--- config.mk ---
export PLATFORM = ihp-sg13g2
export DESIGN_NAME = io_slot_fabric
export DESIGN_NICKNAME = d
export VERILOG_FILES = /design/src/rtl/io_pkg.sv /design/src/rtl/io_slot_decoder.sv /design/src/rtl/io_slot_fabric.sv
export SDC_FILE = /design/constraint.sdc
export NUM_CORES = 1
export LEC_CHECK = 0
export ABC_AREA = 1
export BUFFER_PORTS_ARGS = -buffer_cell sg13g2_buf_2
export CORE_AREA = 18 18 227 230
export DETAILED_ROUTE_END_ITERATION = 8
export DIE_AREA = 0 0 245 248
export GPL_ROUTABILITY_DRIVEN = 1
export PLACE_DENSITY = 0.74
export SKIP_LAST_GASP = 1
export SYNTH_ARGS = -nofsm -noshare
export SYNTH_HDL_FRONTEND = slang
export SYNTH_SLANG_ARGS = --single-unit
--- constraint.sdc ---
create_clock -name clk -period 1.5 [get_ports clk]
set_input_delay 0.225 -clock clk [delete_from_list [all_inputs] [get_ports clk]]
set_output_delay 0.225 -clock clk [all_outputs]
set_load 0.005 [all_outputs]
--- src/rtl/io_pkg.sv ---
// Shared types and constants for the IO slot fabric and its peripherals.
package io_pkg;

   typedef enum logic [1:0] {
      StIdle,
      StAccess,
      StWait,
      StResp
   } io_fab_state_t;

   localparam int unsigned IO_DATA_W     = 32;
   localparam int unsigned IO_REG_ADDR_W = 5;

   localparam int unsigned IO_SLOT_UART   = 0;
   localparam int unsigned IO_SLOT_SPI    = 1;
   localparam int unsigned IO_SLOT_MMUL   = 2;
   localparam int unsigned IO_SLOT_CORDIC = 3;

endpackage

--- src/rtl/io_slot_decoder.sv ---
// Combinational slot decoder: slot index to one-hot select plus populated flag.
module io_slot_decoder
   import io_pkg::*;
#(
   parameter int unsigned          NUM_SLOTS = 16,
   parameter logic [NUM_SLOTS-1:0] SLOT_MASK = {{(NUM_SLOTS-1){1'b0}}, 1'b1},
   localparam int unsigned         SlotW     = $clog2(NUM_SLOTS)
) (
   input  logic [SlotW-1:0]     slot_idx_i,
   output logic [NUM_SLOTS-1:0] slot_onehot_o,
   output logic                 populated_o
);

   always_comb begin
      slot_onehot_o             = '0;
      slot_onehot_o[slot_idx_i] = 1'b1;
   end

   assign populated_o = SLOT_MASK[slot_idx_i];

endmodule

--- src/rtl/io_slot_fabric.sv ---
// Bus fabric decoding CPU IO accesses onto NUM_SLOTS peripheral slots with ready handshake.
// Define IO_FABRIC_TIMEOUT_EN to add the WAIT-state timeout watchdog.
module io_slot_fabric
   import io_pkg::*;
#(
   parameter int unsigned          NUM_SLOTS      = 16,
   parameter int unsigned          REG_ADDR_W     = IO_REG_ADDR_W,
   parameter logic [NUM_SLOTS-1:0] SLOT_MASK      = {{(NUM_SLOTS-1){1'b0}}, 1'b1},
   parameter int unsigned          TIMEOUT_CYCLES = 255
) (
   input  logic                           clk,
   input  logic                           reset,
   input  logic                           bus_cs,
   input  logic                           bus_wr,
   input  logic                           bus_rd,
   input  logic [31:0]                    bus_addr,
   input  logic [31:0]                    bus_wr_data,
   output logic [31:0]                    bus_rd_data,
   output logic                           bus_ack,
   output logic                           bus_err,
   output logic [NUM_SLOTS-1:0]           slot_cs,
   output logic [NUM_SLOTS-1:0]           slot_rd,
   output logic [NUM_SLOTS-1:0]           slot_wr,
   output logic [REG_ADDR_W-1:0]          slot_reg_addr,
   output logic [31:0]                    slot_wr_data,
   input  logic [NUM_SLOTS*IO_DATA_W-1:0] slot_rd_data,
   input  logic [NUM_SLOTS-1:0]           slot_ready
);

   localparam int unsigned SlotW  = $clog2(NUM_SLOTS);
   localparam int unsigned SlotLo = REG_ADDR_W + 2;

   io_fab_state_t state_q, state_d;

   logic [SlotW-1:0]      slot_q, slot_d;
   logic                  is_wr_q, is_wr_d;
   logic                  bus_ack_q, bus_ack_d;
   logic                  bus_err_q, bus_err_d;
   logic [31:0]           bus_rd_data_q, bus_rd_data_d;
   logic [NUM_SLOTS-1:0]  slot_cs_q, slot_cs_d;
   logic [NUM_SLOTS-1:0]  slot_rd_q, slot_rd_d;
   logic [NUM_SLOTS-1:0]  slot_wr_q, slot_wr_d;
   logic [REG_ADDR_W-1:0] slot_reg_addr_q, slot_reg_addr_d;
   logic [31:0]           slot_wr_data_q, slot_wr_data_d;

   logic [SlotW-1:0]     req_slot;
   logic [NUM_SLOTS-1:0] req_onehot;
   logic                 req_populated;
   logic                 req_valid;
   logic                 sel_ready;
   logic [31:0]          sel_rdata;
   logic                 unused_addr;

   assign req_slot    = bus_addr[SlotLo +: SlotW];
   assign req_valid   = bus_cs & (bus_rd | bus_wr);
   assign sel_ready   = slot_ready[slot_q];
   assign sel_rdata   = slot_rd_data[int'(slot_q)*IO_DATA_W +: IO_DATA_W];
   assign unused_addr = ^{bus_addr[31:SlotLo+SlotW], bus_addr[1:0]};

   io_slot_decoder #(
      .NUM_SLOTS (NUM_SLOTS),
      .SLOT_MASK (SLOT_MASK)
   ) u_decoder (
      .slot_idx_i    (req_slot),
      .slot_onehot_o (req_onehot),
      .populated_o   (req_populated)
   );

`ifdef IO_FABRIC_TIMEOUT_EN
   localparam logic [15:0] TimeoutLast = 16'(TIMEOUT_CYCLES - 1);
   logic [15:0] wait_cnt_q, wait_cnt_d;
`endif

   // Every output register is loaded with its value for the state being entered.
   always_comb begin
      state_d         = state_q;
      slot_d          = slot_q;
      is_wr_d         = is_wr_q;
      bus_ack_d       = 1'b0;
      bus_err_d       = 1'b0;
      bus_rd_data_d   = '0;
      slot_cs_d       = '0;
      slot_rd_d       = '0;
      slot_wr_d       = '0;
      slot_reg_addr_d = '0;
      slot_wr_data_d  = '0;
`ifdef IO_FABRIC_TIMEOUT_EN
      wait_cnt_d      = wait_cnt_q;
`endif
      unique case (state_q)
         StIdle: begin
            if (req_valid) begin
               slot_d  = req_slot;
               is_wr_d = bus_wr;
               if ((bus_rd && bus_wr) || !req_populated) begin
                  state_d   = StResp;
                  bus_ack_d = 1'b1;
                  bus_err_d = 1'b1;
               end else begin
                  state_d         = StAccess;
                  slot_cs_d       = req_onehot;
                  slot_rd_d       = bus_rd ? req_onehot : '0;
                  slot_wr_d       = bus_wr ? req_onehot : '0;
                  slot_reg_addr_d = bus_addr[REG_ADDR_W+1:2];
                  slot_wr_data_d  = bus_wr_data;
`ifdef IO_FABRIC_TIMEOUT_EN
                  wait_cnt_d      = '0;
`endif
               end
            end
         end
         StAccess, StWait: begin
            if (sel_ready) begin
               state_d       = StResp;
               bus_ack_d     = 1'b1;
               bus_rd_data_d = is_wr_q ? '0 : sel_rdata;
`ifdef IO_FABRIC_TIMEOUT_EN
            end else if (state_q == StWait && wait_cnt_q == TimeoutLast) begin
               state_d   = StResp;
               bus_ack_d = 1'b1;
               bus_err_d = 1'b1;
`endif
            end else begin
               state_d         = StWait;
               slot_cs_d       = slot_cs_q;
               slot_reg_addr_d = slot_reg_addr_q;
               slot_wr_data_d  = slot_wr_data_q;
`ifdef IO_FABRIC_TIMEOUT_EN
               if (state_q == StWait) wait_cnt_d = wait_cnt_q + 16'd1;
`endif
            end
         end
         StResp: state_d = StIdle;
         default: state_d = StIdle;
      endcase
   end

   always_ff @(posedge clk) begin
      if (reset) begin
         state_q         <= StIdle;
         slot_q          <= '0;
         is_wr_q         <= 1'b0;
         bus_ack_q       <= 1'b0;
         bus_err_q       <= 1'b0;
         bus_rd_data_q   <= '0;
         slot_cs_q       <= '0;
         slot_rd_q       <= '0;
         slot_wr_q       <= '0;
         slot_reg_addr_q <= '0;
         slot_wr_data_q  <= '0;
`ifdef IO_FABRIC_TIMEOUT_EN
         wait_cnt_q      <= '0;
`endif
      end else begin
         state_q         <= state_d;
         slot_q          <= slot_d;
         is_wr_q         <= is_wr_d;
         bus_ack_q       <= bus_ack_d;
         bus_err_q       <= bus_err_d;
         bus_rd_data_q   <= bus_rd_data_d;
         slot_cs_q       <= slot_cs_d;
         slot_rd_q       <= slot_rd_d;
         slot_wr_q       <= slot_wr_d;
         slot_reg_addr_q <= slot_reg_addr_d;
         slot_wr_data_q  <= slot_wr_data_d;
`ifdef IO_FABRIC_TIMEOUT_EN
         wait_cnt_q      <= wait_cnt_d;
`endif
      end
   end

   assign bus_ack       = bus_ack_q;
   assign bus_err       = bus_err_q;
   assign bus_rd_data   = bus_rd_data_q;
   assign slot_cs       = slot_cs_q;
   assign slot_rd       = slot_rd_q;
   assign slot_wr       = slot_wr_q;
   assign slot_reg_addr = slot_reg_addr_q;
   assign slot_wr_data  = slot_wr_data_q;

endmodule

==> impl_metrics.toml, run 1 <==
[die]
die_h_um = 248
core_sq_mm = 0.0433
initial_core_util_pct = 39.8
taps = 0
die_width_um = 245
io_pins = 716
die-area_sq_mm = 0.0608
num_rows = 55

[finish]
drive_above_1_share_pct = 33.9
area_delta_synth_final_pct = 52.9
nNetsFinal = 2981
num_antenna_cells = 0
final_core_util_pct = 60.9
final_cells = 2383

[critical_path]
worstSetupPathType = "reg -> reg"
path_cells = "inv_4, buf_16, buf_8, buf_1, nand2b_1, nand3_1, nand3_1, nand3_1, buf_4, a21oi_2"
crit_buf_inv = 5
crit_top_cell = "nand3_1"
regToRegSetupSlack_ns = 0.11
crit_path_end_kind = "flip-flop"
cp_top_family = "buffers and inverters"
ff2ff_path_depth = 10
cp_num_cells = 10
critical-path-slowest-cell = "dfrbpq_2"
cp_data_arrival_time_ns = 1.58
critPathRequiredTime_ns = 1.68
crit_fanout = 8
r2r-start = "slot_q[2]"
max_stage_delay_ns = 0.23
reg2reg_to = "bus_rd_data[11]"
cp-start-kind = "flip-flop"

[sta]
drv_fanout = 1
period_share_pct = 92.9
holdWs_ns = 0.0997
setup_ws_ns = 0.106
tightest_slew_ns = 0.302
fmax_mhz = 717
layout_min_cycle_time_ns = 1.39
finalMaxSlewViolations = 0
final-hold-violation-count = 0
setup_viol = 0
fin_skew_ns = 0.00952
grt_setup_unrepaired = "yes"
relSlewSlack_pct = 88.0

[logic_synthesis]
synth-seq-cells = 111
synthCells = 1434
synth_cell_types = 25
yosys_warnings = 1
synth.avg_cell_area_sq_um = 12.0
seq_area_frac_synth_pct = 31.5
synth_area_sq_mm = 0.0172

[grt]
grt_usage_pct = 16.1
grt_pass1_wl_mm = 108
gr-total-overflow = 0
grt_pass1_vias = 13500
grt_max_degree = 17
antenna_found_initial = 0

[job]
maxCapViolations = 0

[min_path]
hp-class = "in -> reg"
whs_path_depth = 2
worstHoldEndpoint = "slot_rd[0]"
min-delay-start = "bus_rd"

[detailed_routing]
drt_wl_total_mm = 77.6
viasPerCell = 5.77
vias = 13800
route.detailed.drc = 0
drtIter0Drc = 1026
wire_per_inst_um = 32.6
antenna_left = 0
dr.pass1.iters = 5

[clock_tree]
clk_pin_slew_ns = 0.03
post_cts.repair.setup_buffers = 0
cts_tree = "done"
cts_sinks = 111
clk_latency_ns = 0.30
clock_path_buffers = 2
cts_max_level = 4
numCtsBuffers = 17
ctsRootBufferMaster = "buf_8"
ctsHoldBuffers = 0

[placed_design]
globalplace.congestion = 0.697
dpl_worst_slack_ns = 0.00121
placedCellCount = 2365
io_buffers = 677
dpl.hpwl_mm = 68.4

[pwr]
vdd.ir_drop.worst_v = 0.00796
power_density_mw_per_mm2 = 394
leakagePower_nw = 1210

[outcome]
outcome = "complete, but fails checks"
violations = "fanout limit"
## metrics by stage
step	total power, mW	area, sq um	TNS (ns)
after floorplan	6.22	18400	0
after global placement	7.81	25600	0
after detailed placement	7.87	25600	0
after CTS	10.4	26300	0
after global routing	10.9	26400	-0.0171
final	10.4	26400	0
## flip-flops by register name, indices dropped and copies added (netlist names)
register       flops
bus_err            1
state_q            2
slot_wr_data      32
slot_rd           16
slot_reg_addr      5
slot_q             4
slot_wr           16
slot_cs            1
is_wr_q            1
bus_ack            1
bus_rd_data       32
## layout make-up
cell class	count	area, sq um
Clock buffer	17	749
Clock inverter	1	5.44
Fill cell	2547	16900
Inverter	94	526
Multi-Input combinational cell	1078	9940
Sequential cell	111	5440
Tie cell	156	1130
Timing Repair Buffer	926	8560
## power breakdown
group          internal, mW  switching, mW  total, mW
registers              4.19         0.0479       4.24
clock network          1.60          0.863       2.46
logic                  1.63           2.07       3.70
total                  7.41           2.99       10.4
## Yosys cell counts
cell / number / share of area, %
nand2b_1: 336 / 18
nand3_1: 330 / 17
a21oi_1: 150 / 7.9
dfrbpq_1: 111 / 32
inv_1: 90 / 2.8
buf_1: 88 / 3.7
o21ai_1: 81 / 4.3
nand2_1: 76 / 3.2
buf_2: 50 / 2.6
nand4_1: 40 / 2.5
a21oi_2: 31 / 2.6
nor2_1: 11 / 0.46
a221oi_1: 10 / 0.84
a22oi_1: 7 / 0.44
buf_8: 7 / 0.96
buf_4: 4 / 0.34
inv_2: 2 / 0.084
inv_4: 2 / 0.13
nor2b_1: 2 / 0.11
a21o_1: 1 / 0.074
nand2_2: 1 / 0.063
nand3b_1: 1 / 0.074
tiehi: 1 / 0.042
tielo: 1 / 0.042
xor2_1: 1 / 0.084
## timing repair
| item | 4_1_cts | 5_1_grt |
|---|---|---|
| gates resized for setup | 3 | 6 |
| endpoints found under the hold margin | 0 | 0 |
| setup endpoints to repair | 7 | 20 |
| pin swaps | 0 | 1 |
## routing by layer
metal	GRT usage, %	wire (um)	part of all wire (%)
Metal2	35.7	33700	43
Metal3	28.3	38100	49
Metal5	0.152	308	0.40
Metal4	1.29	5530	7.1
## how the worst max path moves through the flow
stage	startpoint	endpoint	slack, ns
2_1_floorplan	slot_q[2]	bus_rd_data[16]	0.38
3_3_place_gp	slot_q[0]	bus_rd_data[12]	0.05
3_5_place_dp	slot_q[0]	slot_wr_data[1]	0.001
4_1_cts	slot_q[2]	slot_wr_data[1]	0.05
5_1_grt	slot_q[2]	slot_wr_data[25]	-0.01
6_report	slot_q[2]	bus_rd_data[11]	0.11
## kinds of logic after synthesis
kind of cell | share of synthesized area, %
and+or+nand+nor | 41.5
AOI/OAI and AO/OA | 16.1
xor gates and xnor gates | 0.0842
other | 0.0842
buffers and inverters | 10.7
DFF | 31.5
## cell usage in the layout, fill, tap and decap left out
master and count:
dfrbpq_2 2, buf_2 718, inv_4 2, buf_16 18, nand3_1 330, nor2b_1 2, a21oi_2 31, dfrbpq_1 109
nand2b_1 336, o21ai_1 81, nand3b_1 1, a22oi_1 7, buf_1 172, inv_1 91, buf_4 10, nand2_1 76
nor2_1 11, buf_8 25, a21oi_1 150, xor2_1 1, nand2_2 1, tielo 45, tiehi 111, a221oi_1 10
a21o_1 1, nand4_1 40, inv_2 2
No activity file was read; power rests on OpenSTA's default activity.
==> inputs of run 2 (changes only) <==
Settings changed: PLACE_DENSITY 0.74 to 0.78.
==> run 2 against run 1 <==
Net effect: the run still ends with fanout limit unresolved; clock-buffer cell count is the same; via count shrank 1.8%; sequential power is essentially flat; clock power is essentially flat; utilization shrank 0.21 points; final area shrank 0.35%; clock skew grew 0.011 ns; maximum frequency shrank 0.29%; cell count grew 0.17%; worst setup slack lost 0.0040 ns; largest cell class unchanged.
==> impl_metrics.toml, run 2 (synthesized netlist as in run 1, its figures left out) <==
[grt]
grt_max_degree = 17
gr-total-overflow = 0
antenna_found_initial = 0
grt_pass1_vias = 13400
grt_pass1_wl_mm = 106
grt_usage_pct = 15.9

[pwr]
power_density_mw_per_mm2 = 395
vdd.ir_drop.worst_v = 0.0125
leakagePower_nw = 1220

[sta]
grt_setup_unrepaired = "yes"
tightest_slew_ns = 0.248
drv_fanout = 1
fmax_mhz = 715
period_share_pct = 93.2
layout_min_cycle_time_ns = 1.40
finalMaxSlewViolations = 0
fin_skew_ns = 0.0205
setup_viol = 0
relSlewSlack_pct = 90.1
final-hold-violation-count = 0
holdWs_ns = 0.0918

[die]
die-area_sq_mm = 0.0608
die_width_um = 245
num_rows = 55
io_pins = 716
die_h_um = 248
initial_core_util_pct = 39.8
taps = 0
core_sq_mm = 0.0433

[finish]
nFillCells = 2522
mostFrequentLayoutCells = "731 x buf_2, 336 x nand2b_1, 330 x nand3_1"
area_delta_synth_final_pct = 52.4
drive_above_1_share_pct = 34.4
final_core_util_pct = 60.7
nNetsFinal = 2985
final_cells = 2387
final_common_cell = "buf_2"
num_antenna_cells = 0

[clock_tree]
ctsHoldBuffers = 0
cts_tree = "done"
numCtsBuffers = 17
clk_latency_ns = 0.31
cts_max_level = 4
cts_sinks = 111
clk_pin_slew_ns = 0.03
ctsRootBufferMaster = "buf_8"
post_cts.repair.setup_buffers = 0
clock_path_buffers = 2

[critical_path]
worstSetupPathType = "reg -> reg"
r2r-start = "slot_q[0]"
crit_buf_inv = 5
critPathRequiredTime_ns = 1.68
cp_data_arrival_time_ns = 1.58
crit_fanout = 8
cp_top_family = "buffers and inverters"
crit_path_end_kind = "flip-flop"
regToRegSetupSlack_ns = 0.10
critical-path-slowest-cell = "dfrbpq_1"
cp-start-kind = "flip-flop"
max_stage_delay_ns = 0.22
path_cells = "inv_4, buf_8, buf_8, buf_1, a21oi_1, o21ai_1, nand3_1, nand3_1, buf_4, a21oi_2"
reg2reg_to = "bus_rd_data[15]"
ff2ff_path_depth = 10

[detailed_routing]
wire_per_inst_um = 32.0
drt_wl_total_mm = 76.5
antenna_left = 0
vias = 13500
dr.pass1.iters = 4
drtIter0Drc = 1086
viasPerCell = 5.66
route.detailed.drc = 0

[placed_design]
io_buffers = 677
placedCellCount = 2369
dpl.hpwl_mm = 67.9
globalplace.congestion = 0.699

[min_path]
worstHoldEndpoint = "slot_rd[0]"
min-delay-start = "bus_rd"
whs_path_depth = 2
hp-class = "in -> reg"

[outcome]
outcome = "complete, but fails checks"
violations = "fanout limit"

[job]
maxCapViolations = 0
run 2: changes by cell type in the layout (fill, tap and decap cells not counted), sizes merged:
| cell | before | now |
|---|---|---|
| buf | 943 | 947 |
run 2: routing by layer:
| metal | up-vias | wire [um] | track usage, % |
|---|---|---|---|
| Metal5 | - | 182 | 0 |
| Metal4 | 16 | 5400 | 1.04 |
| Metal2 | 6144 | 34400 | 36.3 |
| Metal1 | 6659 | - | - |
| Metal3 | 684 | 36500 | 27.3 |
run 2: power breakdown:
group	internal (mW)	switching (mW)
combinational	1.60	2.05
sequential	4.19	0.0604
clock	1.60	0.881
run 2: worst reg2reg max path: stages (launching register included):
cell and delay [ns]:
dfrbpq_1 0.22, inv_4 0.08, buf_8 0.10, buf_8 0.09, buf_1 0.13, a21oi_1 0.10, o21ai_1 0.08, nand3_1 0.06
nand3_1 0.20, buf_4 0.14, a21oi_2 0.06
run 2: worst max path at each step:
stage | startpoint | end | slack (ns) | cells past startpoint
6_report | slot_q[0] | bus_rd_data[15] | 0.10 | 10
5_1_grt | slot_q[2] | bus_rd_data[30] | -0.02 | 9
4_1_cts | slot_q[0] | bus_rd_data[30] | -0.004 | 9
3_5_place_dp | slot_q[2] | bus_rd_data[13] | -0.07 | 9
3_3_place_gp | slot_q[2] | bus_rd_data[10] | 0.03 | 9
2_1_floorplan | slot_q[2] | bus_rd_data[16] | 0.38 | 12
run 2: per-stage QoR:
| step | worst slack, ns | setup TNS [ns] | total power [mW] | cell area [sq um] |
|---|---|---|---|---|
| final | 0.102 | 0 | 10.4 | 26300 |
| after CTS | -0.00415 | -0.00415 | 10.3 | 26200 |
| after global placement | 0.0314 | 0 | 7.73 | 25400 |
| after global routing | -0.0166 | -0.0283 | 10.9 | 26300 |
| after detailed placement | -0.0680 | -0.294 | 7.81 | 25400 |
| after floorplan | 0.381 | 0 | 6.22 | 18400 |
run 2: area by class of cell:
type	instances	area, sq um	area share [%]
clock inverter	1	5.44	0.0207
timing repair buffer	930	8470	32.2
clock buffer	17	749	2.85
multi-input combinational	1078	9940	37.9
tie	156	1130	4.31
sequential	111	5440	20.7
inverter	94	533	2.03
run 2: timing repair:
action,4_1_cts,5_1_grt
endpoints found under the hold margin,0,0
endpoints found under the setup margin,10,70
gates resized for setup,2,26
pin swaps,0,6
